File: config.mk
export PLATFORM = asap7
export DESIGN_NAME = ps2_scancode_decoder
export DESIGN_NICKNAME = d
export VERILOG_FILES = /design/src/rtl/ps2_scancode_decoder.sv
export SDC_FILE = /design/constraint.sdc
export NUM_CORES = 1
export LEC_CHECK = 0
export BUFFER_PORTS_ARGS = -buffer_cell BUFx2_ASAP7_75t_R
export CELL_PAD_IN_SITES_DETAIL_PLACEMENT = 0
export CELL_PAD_IN_SITES_GLOBAL_PLACEMENT = 1
export CORE_AREA = 1 1 9.6 9.8
export CORNER = TC
export CTS_CLUSTER_SIZE = 10
export DETAILED_ROUTE_END_ITERATION = 7
export DIE_AREA = 0 0 10.6 10.8
export GPL_ROUTABILITY_DRIVEN = 0
export PLACE_DENSITY_LB_ADDON = 0.1
export SYNTH_ARGS = -nofsm -noshare
export SYNTH_HDL_FRONTEND = slang
export SYNTH_SLANG_ARGS = --single-unit
File: constraint.sdc
# times in ps, capacitances in fF
create_clock -name CLOCK -period 337 [get_ports CLOCK]
set_input_delay 67.4 -clock CLOCK [delete_from_list [all_inputs] [get_ports CLOCK]]
set_output_delay 67.4 -clock CLOCK [all_outputs]
set_load 2 [all_outputs]
File: src/rtl/ps2_scancode_decoder.sv
// ps2_scancode_decoder: PS/2 set-2 make/break/E0/E1 decoder with held-key vector and optional event FIFO (PS2_EVENT_FIFO_EN)
module ps2_scancode_decoder #(
  parameter int NUM_KEYS = 10,
  parameter logic [NUM_KEYS*9-1:0] KEY_CODES = {
    9'h05A, 9'h029, 9'h174, 9'h172, 9'h16B, 9'h175, 9'h023, 9'h01B, 9'h01C, 9'h01D},
  parameter int TIMEOUT_CYCLES = 100000,
  parameter bit REPORT_REPEAT = 1'b0,
  parameter int FIFO_DEPTH = 8,
  localparam int KIW = NUM_KEYS > 1 ? $clog2(NUM_KEYS) : 1
) (
  input  logic                CLOCK,
  input  logic                reset,
  input  logic [7:0]          rx_data,
  input  logic                rx_valid,
  output logic [NUM_KEYS-1:0] key_state,
  output logic                ev_valid,
  output logic [KIW:0]        ev_data,
  input  logic                ev_ready,
  output logic                ev_overflow
);
  localparam int TW = TIMEOUT_CYCLES > 1 ? $clog2(TIMEOUT_CYCLES) : 1;
  localparam logic [TW-1:0] TMAX = TW'(TIMEOUT_CYCLES - 1);
  typedef enum logic [2:0] {IDLE, EXT, BRK, EXT_BRK, PAUSE} state_t;
  state_t state, state_nxt;
  logic [2:0] skip, skip_nxt;
  logic [TW-1:0] tcnt;
  logic dec, make, ext, clr, hit, push;
  logic [KIW-1:0] idx;
  logic [NUM_KEYS-1:0] key_nxt;
  logic [KIW:0] ev_in;

  always_comb begin
    state_nxt = state;
    skip_nxt = skip;
    dec = 1'b0;
    make = 1'b1;
    ext = 1'b0;
    clr = 1'b0;
    if (rx_valid) begin
      case (state)
        IDLE: begin
          state_nxt = rx_data == 8'hE0 ? EXT : rx_data == 8'hF0 ? BRK : rx_data == 8'hE1 ? PAUSE : IDLE;
          skip_nxt = 3'd7;
          clr = rx_data inside {8'h00, 8'hFF};
          dec = !(rx_data inside {8'hE0, 8'hF0, 8'hE1, 8'h00, 8'hFF, 8'hAA, 8'hFA, 8'hEE, 8'hFE});
        end
        EXT: begin
          state_nxt = rx_data == 8'hF0 ? EXT_BRK : IDLE;
          dec = rx_data != 8'hF0;
          ext = 1'b1;
        end
        BRK: begin
          state_nxt = IDLE;
          dec = 1'b1;
          make = 1'b0;
        end
        EXT_BRK: begin
          state_nxt = IDLE;
          dec = 1'b1;
          make = 1'b0;
          ext = 1'b1;
        end
        default: begin
          skip_nxt = skip - 3'd1;
          state_nxt = skip == 3'd1 ? IDLE : PAUSE;
        end
      endcase
    end else if (state != IDLE && tcnt == TMAX) begin
      state_nxt = IDLE;
    end
  end

  always_comb begin
    hit = 1'b0;
    idx = '0;
    for (int i = NUM_KEYS - 1; i >= 0; i--)
      if (KEY_CODES[9*i +: 9] == {ext, rx_data}) begin
        hit = 1'b1;
        idx = KIW'(i);
      end
  end

  assign push = dec && hit && (make ? !key_state[idx] || REPORT_REPEAT : key_state[idx]);
  assign ev_in = {make, idx};

  always_comb begin
    key_nxt = key_state;
    if (dec && hit) key_nxt[idx] = make;
    if (clr) key_nxt = '0;
  end

  always_ff @(posedge CLOCK)
    if (reset) begin
      state <= IDLE;
      skip <= '0;
      tcnt <= '0;
      key_state <= '0;
    end else begin
      state <= state_nxt;
      skip <= skip_nxt;
      tcnt <= rx_valid ? '0 : tcnt == TMAX ? tcnt : tcnt + 1'b1;
      key_state <= key_nxt;
    end

`ifdef PS2_EVENT_FIFO_EN
  localparam int AW = $clog2(FIFO_DEPTH);
  logic [KIW:0] mem [FIFO_DEPTH];
  logic [AW-1:0] rd, wr;
  logic [AW:0] cnt;
  logic pop, wen;

  assign ev_valid = cnt != '0;
  assign pop = ev_valid && ev_ready;
  assign wen = push && (cnt != (AW+1)'(FIFO_DEPTH) || pop);
  assign ev_data = ev_valid ? mem[rd] : '0;

  always_ff @(posedge CLOCK)
    if (wen) mem[wr] <= ev_in;

  always_ff @(posedge CLOCK)
    if (reset) begin
      rd <= '0;
      wr <= '0;
      cnt <= '0;
      ev_overflow <= 1'b0;
    end else begin
      wr <= wr + AW'(wen);
      rd <= rd + AW'(pop);
      cnt <= cnt + (AW+1)'(wen) - (AW+1)'(pop);
      ev_overflow <= ev_overflow || (push && !wen);
    end
`else
  logic unused_fifo;
  assign unused_fifo = ^{ev_ready, push, ev_in};
  assign ev_valid = 1'b0;
  assign ev_data = '0;
  assign ev_overflow = 1'b0;
`endif
endmodule

==> report_table.html, run 1 <==
<table>
<tr><th>Metric</th><th>Value</th></tr>
<tr><th colspan="2">Detailed routing</th></tr>
<tr><td>Routed length on M4</td><td>about 42 microns</td></tr>
<tr><td>Count of routing violations after the opening detailed-route iteration</td><td>55</td></tr>
<tr><td>Wirelength per Cell</td><td>about 1.6 microns</td></tr>
<tr><td>DR WL M3</td><td>around 270 microns</td></tr>
<tr><td>M2 wire length</td><td>roughly 230 microns</td></tr>
<tr><td>Via count</td><td>between 2000 and 2500</td></tr>
<tr><td>Post-detailed-routing wire length</td><td>roughly 560 microns</td></tr>
<tr><td>Remaining design rule violation count</td><td>0</td></tr>
<tr><td>Via-per-instance ratio</td><td>~6.5</td></tr>
<tr><td>Number of iterations in the first detailed-routing pass</td><td>3</td></tr>
<tr><td>Number of nets still failing antenna checks after routing</td><td>0</td></tr>
<tr><th colspan="2">Global route</th></tr>
<tr><td>Number of global-route vias before repair</td><td>~2100</td></tr>
<tr><td>Total global routing track utilization</td><td>6.23%</td></tr>
<tr><td>Overflow left after global routing</td><td>0</td></tr>
<tr><td>Wire length of the first global-routing pass</td><td>~920 microns</td></tr>
<tr><td>Largest net degree at the start of global routing</td><td>18</td></tr>
<tr><th colspan="2">Yosys</th></tr>
<tr><td>Most used standard cell by instance count after synthesis</td><td>INVx1</td></tr>
<tr><td>Top cell types by occurrence after synthesis</td><td>INVx1 (35), DFFHQNx1 (33), AND3x1 (27)</td></tr>
<tr><td>Cells after Synth</td><td>240</td></tr>
<tr><td>Number of synthesized register bits</td><td>33</td></tr>
<tr><td>Area share of the leading cell type in the synthesized netlist</td><td>around 34%</td></tr>
<tr><td>Avg Synthesized Cell Area</td><td>around 0.12 sq um</td></tr>
<tr><td>Sequential cell area fraction in the yosys report</td><td>roughly a third</td></tr>
<tr><td>Leading register cell type out of synthesis</td><td>DFFHQNx1</td></tr>
<tr><td>Dominant cell type by area after synthesis</td><td>DFFHQNx1</td></tr>
<tr><td>Share of flip-flops with an asynchronous set or reset</td><td>0%</td></tr>
<tr><td>Biggest area contributors in the synthesized netlist</td><td>DFFHQNx1 (34%), AND3x1 (8.3%), INVx1 (5.4%)</td></tr>
<tr><td>Count of warnings emitted by yosys</td><td>1</td></tr>
<tr><td>Area of the mapped netlist</td><td>about 28 sq um</td></tr>
<tr><td>Yosys cell types</td><td>26</td></tr>
<tr><th colspan="2">CTS</th></tr>
<tr><td>Insertion delay of the later-clocked pin in the worst-skew pair</td><td>52 ps</td></tr>
<tr><td>TritonCTS clock tree</td><td>done</td></tr>
<tr><td>Setup fix buffers added after clock tree synthesis</td><td>0</td></tr>
<tr><td>Hold-fix buffer count after cts</td><td>0</td></tr>
<tr><td>Maximum clock path buffer count</td><td>2</td></tr>
<tr><td>Post-cts resize count</td><td>0</td></tr>
<tr><td>Number of clock sinks</td><td>33</td></tr>
<tr><td>Clock transition at the registers of the reported paths</td><td>~33 ps</td></tr>
<tr><td>Num CTS Buffers</td><td>5</td></tr>
<tr><td>Cell at the root of the clock tree</td><td>BUFx2</td></tr>
<tr><td>CTS H-tree lvls</td><td>2</td></tr>
<tr><th colspan="2">Power</th></tr>
<tr><td>Net switching fraction of the power</td><td>roughly 24%</td></tr>
<tr><td>Clock group share of total power</td><td>39.2%</td></tr>
<tr><td>Power per cell area</td><td>6820 mW/mm^2</td></tr>
<tr><td>Peak supply drop</td><td>roughly 0.0021 V</td></tr>
<tr><td>Internal power</td><td>about 180 uW</td></tr>
<tr><td>Combinational share of power</td><td>between 10% and 20%</td></tr>
<tr><td>Switching Power</td><td>~56 uW</td></tr>
<tr><td>Register share of total power</td><td>50.7%</td></tr>
<tr><td>Leak Pwr</td><td>0.0313 uW</td></tr>
<tr><th colspan="2">Critical path</th></tr>
<tr><td>Required time of the critical path</td><td>approximately 380 ps</td></tr>
<tr><td>Cell-by-cell listing of the critical path</td><td>OR4x1 &gt; OR5x1 &gt; OR3x1 &gt; OR3x1 &gt; BUFx3 &gt; XOR2x2 &gt; AND2x2</td></tr>
<tr><td>Most frequent cell on the critical path</td><td>OR3x1</td></tr>
<tr><td>Worst setup endpoint</td><td>tcnt[14]$_SDFFE_PP0N_</td></tr>
<tr><td>Data arrival time of the critical path</td><td>359 ps</td></tr>
<tr><td>Crit. Startpoint</td><td>tcnt[2]$_SDFFE_PP0N_</td></tr>
<tr><td>Crit. path cell count</td><td>7</td></tr>
<tr><td>Buf+Inv Stages, Crit Path</td><td>1</td></tr>
<tr><td>Worst Path Class, Setup</td><td>flip-flop to flip-flop</td></tr>
<tr><td>Critical path endpoint category</td><td>flip-flop</td></tr>
<tr><td>Worst reg2reg path endpoint</td><td>tcnt[14]$_SDFFE_PP0N_</td></tr>
<tr><td>Minimum setup slack among reg-to-reg paths</td><td>between 15 and 20 ps</td></tr>
<tr><td>RR Startpoint</td><td>tcnt[2]$_SDFFE_PP0N_</td></tr>
<tr><td>Worst path slowest cell</td><td>DFFHQNx1</td></tr>
<tr><td>Depth of the worst register-to-register path</td><td>7</td></tr>
<tr><td>CP Max Fanout</td><td>3</td></tr>
<tr><td>Type of origin of the critical path</td><td>flip-flop</td></tr>
<tr><td>Top Family by Delay on Critical Path</td><td>simple AND/OR/NAND/NOR gates</td></tr>
<tr><td>Slowest cell delay on critical path</td><td>between 60 and 70 ps</td></tr>
<tr><th colspan="2">Layout</th></tr>
<tr><td>Area added between synthesis and finish</td><td>18.7%</td></tr>
<tr><td>Area used by sequential logic in the layout</td><td>9.62 sq um</td></tr>
<tr><td>Diodes inserted</td><td>0</td></tr>
<tr><td>Utilization of the core after routing</td><td>between 40% and 50%</td></tr>
<tr><td>Filler cells</td><td>around 410</td></tr>
<tr><td>Number of nets in the layout</td><td>between 200 and 300</td></tr>
<tr><td>Footprint of the multi-input gates</td><td>roughly 16 sq um</td></tr>
<tr><td>Proportion of layout cells with a drive suffix above 1</td><td>32.1%</td></tr>
<tr><th colspan="2">Placement</th></tr>
<tr><td>Worst slack at placement</td><td>3.77 ps</td></tr>
<tr><td>HPWL reported at the end of detailed placement</td><td>428 microns</td></tr>
<tr><td>Port Buf Inserts</td><td>20</td></tr>
<tr><th colspan="2">Timing</th></tr>
<tr><td>Setup violators final</td><td>0</td></tr>
<tr><td>Min Tclk post-route</td><td>roughly 320 ps</td></tr>
<tr><td>Unrepaired setup endpoints after global routing</td><td>false</td></tr>
<tr><td>Clock Skew</td><td>between 4 and 5 ps</td></tr>
<tr><td>Worst-case headroom to the max-slew limit</td><td>about 64%</td></tr>
<tr><td>Tcrit/Tclk final</td><td>94.5%</td></tr>
<tr><td>Slew @ Worst Pin</td><td>about 110 ps</td></tr>
<tr><td>Slew Limit Fails</td><td>0</td></tr>
<tr><td>Final Hold Vio Count</td><td>0</td></tr>
<tr><td>Max Fclk</td><td>between 3000 and 4000 MHz</td></tr>
<tr><td>Hold slack</td><td>between 30 and 40 ps</td></tr>
<tr><td>Worst setup margin</td><td>18.5 ps</td></tr>
<tr><th colspan="2">Run status</th></tr>
<tr><td>Outcome</td><td>finished, final reports clean</td></tr>
<tr><th colspan="2">Floorplan</th></tr>
<tr><td>Horizontal die dimension</td><td>approximately 11 microns</td></tr>
<tr><td>Core ar.</td><td>73.7 sq um</td></tr>
<tr><td>Top-level port count</td><td>29</td></tr>
<tr><td>Initial Util</td><td>38.6%</td></tr>
<tr><td>Floorplan row count</td><td>32</td></tr>
<tr><td>Chip Height</td><td>roughly 11 microns</td></tr>
<tr><td>Floorplan die area</td><td>between 100 and 150 sq um</td></tr>
<tr><th colspan="2">Min path</th></tr>
<tr><td>Cells on Worst Hold Path</td><td>2</td></tr>
<tr><td>Type of the most critical hold path</td><td>input port to flip-flop</td></tr>
<tr><td>Critical hold path startpoint</td><td>reset</td></tr>
<tr><th colspan="2">Job</th></tr>
<tr><td>Max-Cap Viols</td><td>0</td></tr>
</table>
[sequential cells by signal (all words and copies together) (netlist names)]
| register | count |
|---|---|
| tcnt | 17 |
| key_state | 10 |
| skip | 3 |
| state | 3 |
[worst min-delay path by stage]
stage	endpoint	slack, ps
finish	state[1]$_SDFFE_PP0P_	33
global route	state[1]$_SDFFE_PP0P_	31
global placement	skip[0]$_SDFFE_PP0P_	65
floorplan	skip[0]$_SDFFE_PP0P_	62
detailed placement	skip[0]$_SDFFE_PP0P_	65
CTS	state[1]$_SDFFE_PP0P_	32
[layout make-up]
type / count / share of cell area [%]
multi-input combinational: 156 / 47.9
sequential: 33 / 28.4
timing repair buffer: 42 / 10.0
tap: 64 / 5.52
inverter: 35 / 4.53
clock buffer: 7 / 2.72
tie: 7 / 0.905
[power by group through the flow]
stage / clock network, uW / registers [uW] / logic (uW)
after floorplan: 0 / 122 / 16.7
after CTS: 92.8 / 117 / 23.1
after detailed placement: 0 / 122 / 23.0
after global placement: 0 / 122 / 23.1
after global routing: 95.6 / 117 / 24.4
final: 90.5 / 117 / 23.2
[through the flow]
step | power, uW | instances | TNS (ps) | area (sq um)
floorplan | 139 | 246 | -12.5 | 28.8
global placement | 145 | 337 | 0 | 32.9
detailed placement | 145 | 337 | 0 | 32.9
global route | 237 | 344 | 0 | 33.8
CTS | 233 | 344 | 0 | 33.8
finish | 231 | 344 | 0 | 33.8
[worst reg2reg max path: cells and delay by family, from the launching register on]
family,cells,stage delay [ps]
and+or+nand+nor,5,186
DFF,1,67
xor gates and xnor gates,1,33
buffers and inverters,1,23
[cell usage in the layout, fill, tap and decap left out, types with 9 or more instances in the layout]
cell      synthesis  routed
BUFx2            15      25
DFFHQNx1         33      33
AND4x1            9       9
OR3x1            10      10
OR2x2             9       9
AND3x1           27      27
OA211x2          11      11
BUFx3             0      22
NAND2x1          17      17
OR4x1            11      11
INVx1            35      35
[per-layer routing]
layer  GRT usage [%]  part of all wire [%]
M7                 0                     0
M5              1.55                   3.0
M3              13.0                    49
M6                 0                     0
M2              13.3                    40
M4              2.32                   7.5
[logic make-up after synthesis]
logic type | after synthesis | synth area share (%)
AOI/OAI and AO/OA | 40 | 17.4
xor gates and xnor gates | 4 | 2.30
buffers and inverters | 50 | 9.21
DFF | 33 | 33.8
other | 1 | 0.154
and+or+nand+nor | 112 | 37.2
Power figures use the tool's default switching activity.
==> run 2: changes to the inputs <==
--- a/config.mk
+++ b/config.mk
@@ -5,14 +5,15 @@
 export SDC_FILE = /design/constraint.sdc
 export NUM_CORES = 1
 export LEC_CHECK = 0
-export BUFFER_PORTS_ARGS = -buffer_cell BUFx2_ASAP7_75t_R
+export ABC_AREA = 1
 export CELL_PAD_IN_SITES_DETAIL_PLACEMENT = 0
 export CELL_PAD_IN_SITES_GLOBAL_PLACEMENT = 1
-export CORE_AREA = 1 1 9.6 9.8
+export CORE_AREA = 1 1 10.6 10.8
 export CORNER = TC
 export CTS_CLUSTER_SIZE = 10
 export DETAILED_ROUTE_END_ITERATION = 7
-export DIE_AREA = 0 0 10.6 10.8
+export DIE_AREA = 0 0 11.6 11.8
+export DONT_BUFFER_PORTS = 1
 export GPL_ROUTABILITY_DRIVEN = 0
 export PLACE_DENSITY_LB_ADDON = 0.1
 export SYNTH_ARGS = -nofsm -noshare
==> run 2 against run 1 <==
  * Combinational power rose by 13%
  * Synthesized cell count grew 30%
  * Hold slack worse by 15 ps
  * Wire length is 3.6% higher
  * First-iteration DRC count down 55%
  * Worst setup slack gained 5.3 ps
  * Via count decreased by 1.3%
  * Sequential share of layout area shrank 3.5 points
==> report_table.html, run 2 <==
<table>
<tr><th>Metric</th><th>Value</th></tr>
<tr><th colspan="2">Run status</th></tr>
<tr><td>Outcome</td><td>finished, final reports clean</td></tr>
<tr><th colspan="2">CTS</th></tr>
<tr><td>Number of clock sinks</td><td>33</td></tr>
<tr><td>Maximum clock path buffer count</td><td>2</td></tr>
<tr><td>Clock transition at the registers of the reported paths</td><td>~32 ps</td></tr>
<tr><td>TritonCTS clock tree</td><td>done</td></tr>
<tr><td>CTS H-tree lvls</td><td>2</td></tr>
<tr><td>Cell at the root of the clock tree</td><td>BUFx2</td></tr>
<tr><td>Num CTS Buffers</td><td>5</td></tr>
<tr><td>Insertion delay of the later-clocked pin in the worst-skew pair</td><td>52 ps</td></tr>
<tr><th colspan="2">Layout</th></tr>
<tr><td>Final Instance Count excl. Fillers</td><td>392</td></tr>
<tr><td>Biggest registers after layout</td><td>tcnt: 17 flops, key_state: 10 flops</td></tr>
<tr><td>Area added between synthesis and finish</td><td>7.55%</td></tr>
<tr><td>Register with the most flip-flops</td><td>tcnt</td></tr>
<tr><td>Number of nets in the layout</td><td>between 300 and 400</td></tr>
<tr><td>Proportion of layout cells with a drive suffix above 1</td><td>around 22%</td></tr>
<tr><td>Commonest cells after routing, fill and taps aside</td><td>NAND2x1 (46), INVx1 (43), NOR2x1 (42), DFFHQNx1 (33), AND3x1 (17)</td></tr>
<tr><td>Flip-flop count of the largest register, all copies and words added</td><td>17</td></tr>
<tr><td>Utilization of the core after routing</td><td>between 40 and 50%</td></tr>
<tr><td>Most frequent standard cell in the layout excluding fill and tap cells</td><td>NAND2x1</td></tr>
<tr><td>Diodes inserted</td><td>0</td></tr>
<tr><th colspan="2">Yosys</th></tr>
<tr><td>Yosys cell types</td><td>29</td></tr>
<tr><td>Simple-Gate Fraction of Synth Area</td><td>~50%</td></tr>
<tr><td>Dominant cell type by area after synthesis</td><td>DFFHQNx1</td></tr>
<tr><td>Area fraction in compound gates after synthesis</td><td>12.7%</td></tr>
<tr><td>Biggest area contributors in the synthesized netlist</td><td>DFFHQNx1 (27%), NAND2x1 (11%), NOR2x1 (10%)</td></tr>
<tr><td>Top cell types by occurrence after synthesis</td><td>NAND2x1 (46), INVx1 (43), NOR2x1 (42)</td></tr>
<tr><td>Area of the mapped netlist</td><td>~36 sq um</td></tr>
<tr><td>Sequential cell area fraction in the yosys report</td><td>between 20% and 30%</td></tr>
<tr><td>XOR/XNOR share of the synthesized area</td><td>around 1.8%</td></tr>
<tr><td>Avg Synthesized Cell Area</td><td>~0.12 sq um</td></tr>
<tr><td>Number of synthesized register bits</td><td>33</td></tr>
<tr><td>Cells after Synth</td><td>between 300 and 400</td></tr>
<tr><td>Area share of the leading cell type in the synthesized netlist</td><td>26.8%</td></tr>
<tr><td>Largest family of logic cells by synthesized area</td><td>simple AND/OR/NAND/NOR gates</td></tr>
<tr><td>Fraction of the mapped netlist area in adder cells</td><td>0%</td></tr>
<tr><td>Most used standard cell by instance count after synthesis</td><td>NAND2x1</td></tr>
<tr><td>Count of warnings emitted by yosys</td><td>1</td></tr>
<tr><td>Share of flip-flops with an asynchronous set or reset</td><td>0%</td></tr>
<tr><td>Leading register cell type out of synthesis</td><td>DFFHQNx1</td></tr>
<tr><th colspan="2">Detailed routing</th></tr>
<tr><td>Remaining design rule violation count</td><td>0</td></tr>
<tr><td>Via count</td><td>2199</td></tr>
<tr><td>Number of iterations in the first detailed-routing pass</td><td>3</td></tr>
<tr><td>M2 wire length</td><td>276 microns</td></tr>
<tr><td>Number of nets still failing antenna checks after routing</td><td>0</td></tr>
<tr><td>Post-detailed-routing wire length</td><td>581 microns</td></tr>
<tr><td>Wirelength per Cell</td><td>between 1 and 1.5 microns</td></tr>
<tr><td>Topmost layer with routed signal wires</td><td>M5</td></tr>
<tr><td>Routed length on M4</td><td>34 microns</td></tr>
<tr><td>Count of routing violations after the opening detailed-route iteration</td><td>25</td></tr>
<tr><td>DR WL M3</td><td>251 microns</td></tr>
<tr><td>Via-per-instance ratio</td><td>about 5.6</td></tr>
<tr><th colspan="2">Floorplan</th></tr>
<tr><td>Horizontal die dimension</td><td>roughly 12 microns</td></tr>
<tr><td>Chip Height</td><td>approximately 12 microns</td></tr>
<tr><td>Floorplan die area</td><td>approximately 140 sq um</td></tr>
<tr><td>Floorplan row count</td><td>36</td></tr>
<tr><td>Initial Util</td><td>about two fifths</td></tr>
<tr><td>Core ar.</td><td>~93 sq um</td></tr>
<tr><td>Top-level port count</td><td>29</td></tr>
<tr><th colspan="2">Critical path</th></tr>
<tr><td>Critical path endpoint category</td><td>flip-flop</td></tr>
<tr><td>Depth of the worst register-to-register path</td><td>9</td></tr>
<tr><td>RR Startpoint</td><td>state[2]$_SDFFE_PP0P_</td></tr>
<tr><td>Required time of the critical path</td><td>~380 ps</td></tr>
<tr><td>Worst Path Class, Setup</td><td>flip-flop to flip-flop</td></tr>
<tr><td>Type of origin of the critical path</td><td>flip-flop</td></tr>
<tr><td>CP Max Fanout</td><td>6</td></tr>
<tr><td>Crit. Startpoint</td><td>state[2]$_SDFFE_PP0P_</td></tr>
<tr><td>Data arrival time of the critical path</td><td>352 ps</td></tr>
<tr><th colspan="2">Power</th></tr>
<tr><td>Net switching fraction of the power</td><td>about 28%</td></tr>
<tr><td>Leak Pwr</td><td>0.0319 uW</td></tr>
<tr><td>Register share of total power</td><td>~56%</td></tr>
<tr><td>Power per cell area</td><td>about 5500 mW/mm^2</td></tr>
<tr><td>Switching Power</td><td>58.6 uW</td></tr>
<tr><td>Peak supply drop</td><td>0.00159 V</td></tr>
<tr><td>Internal power</td><td>around 150 uW</td></tr>
<tr><td>Clock group share of total power</td><td>about a third</td></tr>
<tr><td>Combinational share of power</td><td>approximately 12%</td></tr>
<tr><th colspan="2">Timing</th></tr>
<tr><td>Total Neg Setup Slack</td><td>0 ps</td></tr>
<tr><td>Worst-case headroom to the max-slew limit</td><td>64.7%</td></tr>
<tr><td>Slew Limit Fails</td><td>0</td></tr>
<tr><td>Slew @ Worst Pin</td><td>approximately 110 ps</td></tr>
<tr><td>Final Hold Vio Count</td><td>0</td></tr>
<tr><td>Hold slack</td><td>between 15 and 20 ps</td></tr>
<tr><td>Max Fclk</td><td>3190 MHz</td></tr>
<tr><td>Clock Skew</td><td>5.82 ps</td></tr>
<tr><td>Setup violators final</td><td>0</td></tr>
<tr><td>Min Tclk post-route</td><td>313 ps</td></tr>
<tr><td>Unrepaired setup endpoints after global routing</td><td>false</td></tr>
<tr><td>Worst setup margin</td><td>approximately 24 ps</td></tr>
<tr><td>Tcrit/Tclk final</td><td>between 90 and 100%</td></tr>
<tr><th colspan="2">Placement</th></tr>
<tr><td>HPWL reported at the end of detailed placement</td><td>485 microns</td></tr>
<tr><td>Total placed cells including tap cells</td><td>~380</td></tr>
<tr><td>Port Buf Inserts</td><td>0</td></tr>
<tr><td>Worst slack at placement</td><td>between 15 and 20 ps</td></tr>
<tr><th colspan="2">Global route</th></tr>
<tr><td>Total global routing track utilization</td><td>5.63%</td></tr>
<tr><td>Overflow left after global routing</td><td>0</td></tr>
<tr><td>Largest net degree at the start of global routing</td><td>17</td></tr>
<tr><td>Number of global-route vias before repair</td><td>2185</td></tr>
<tr><td>Wire length of the first global-routing pass</td><td>around 1000 microns</td></tr>
<tr><th colspan="2">Job</th></tr>
<tr><td>Max-Cap Viols</td><td>0</td></tr>
<tr><th colspan="2">Min path</th></tr>
<tr><td>Type of the most critical hold path</td><td>input port to flip-flop</td></tr>
<tr><td>Critical hold path startpoint</td><td>reset</td></tr>
<tr><td>Cells on Worst Hold Path</td><td>2</td></tr>
</table>
## run 2: cell types whose count changed after synthesis, moves of 7 or more
cell	change
OAI21x1	+8
OR4x1	-8
AND2x2	+7
NOR2x1	+35
INVx1	+8
AND4x1	-7
NOR2x2	+10
OR2x2	-9
OA211x2	-8
NAND2x1	+29
AND3x1	-10
NAND3x1	+12
## run 2: worst paths after layout
check        slack [ps]                        end
max                  24  key_state[0]$_SDFFE_PP0P_
min                  18      state[1]$_SDFFE_PP0P_
max reg2reg          24  key_state[0]$_SDFFE_PP0P_
min reg2reg          55       tcnt[6]$_SDFFE_PP0N_
## run 2: per-layer routing
layer / GRT usage (%) / vias up
M7: 0 / -
M6: 0 / 0
M5: 1.81 / 0
M4: 2.06 / 20
M3: 9.99 / 54
M2: 13.8 / 1135
M1: - / 990
## run 2: repair_timing
| action | in CTS | in global routing |
|---|---|---|
| endpoints found under the setup margin | 0 | 3 |
| setup buffers | 0 | 2 |
| hold endpoints to repair | 1 | 0 |
| resized for setup | 0 | 0 |
| hold buffers | 1 | 0 |
## run 2: cell type report
type | instances | area [sq um]
multi-input combinational | 218 | 23.2
clock buffer | 6 | 0.569
tap | 72 | 2.10
clock inverter | 1 | 0.0729
fill | 506 | 54.3
inverter | 48 | 2.17
sequential | 33 | 9.62
timing repair buffer | 7 | 0.598
tie | 7 | 0.306
## run 2: critical path, stage by stage (launching register included)
cell	delay (ps)
DFFHQNx1	77
NAND2x2	28
NOR2x2	27
NAND3x2	33
NAND2x1	20
INVx2	13
AND4x2	46
NAND2x1	16
AND2x2	25
NOR2x2	10
## run 2: cell families after synthesis
group / count (synthesis)
AOI/OAI and AO/OA: 42
and+or+nand+nor: 172
xor gates and xnor gates: 4
DFF: 33
other: 1
buffers and inverters: 59
## run 2: power groups by stage
stage                     Combinational (uW)  Clock, uW  Sequential [uW]
after floorplan                         27.5          0              123
after global placement                  26.5          0              124
after detailed placement                26.4          0              124
after CTS                               26.7       70.2              118
after global routing                    28.2       73.7              118
final                                   26.3       68.0              118
## run 2: stage by stage
stage               total power [uW]  area (sq um)
CTS                              215          38.5
floorplan                        151          36.2
detailed placement               150          37.7
finish                           213          38.6
global placement                 150          37.7
global route                     220          38.6
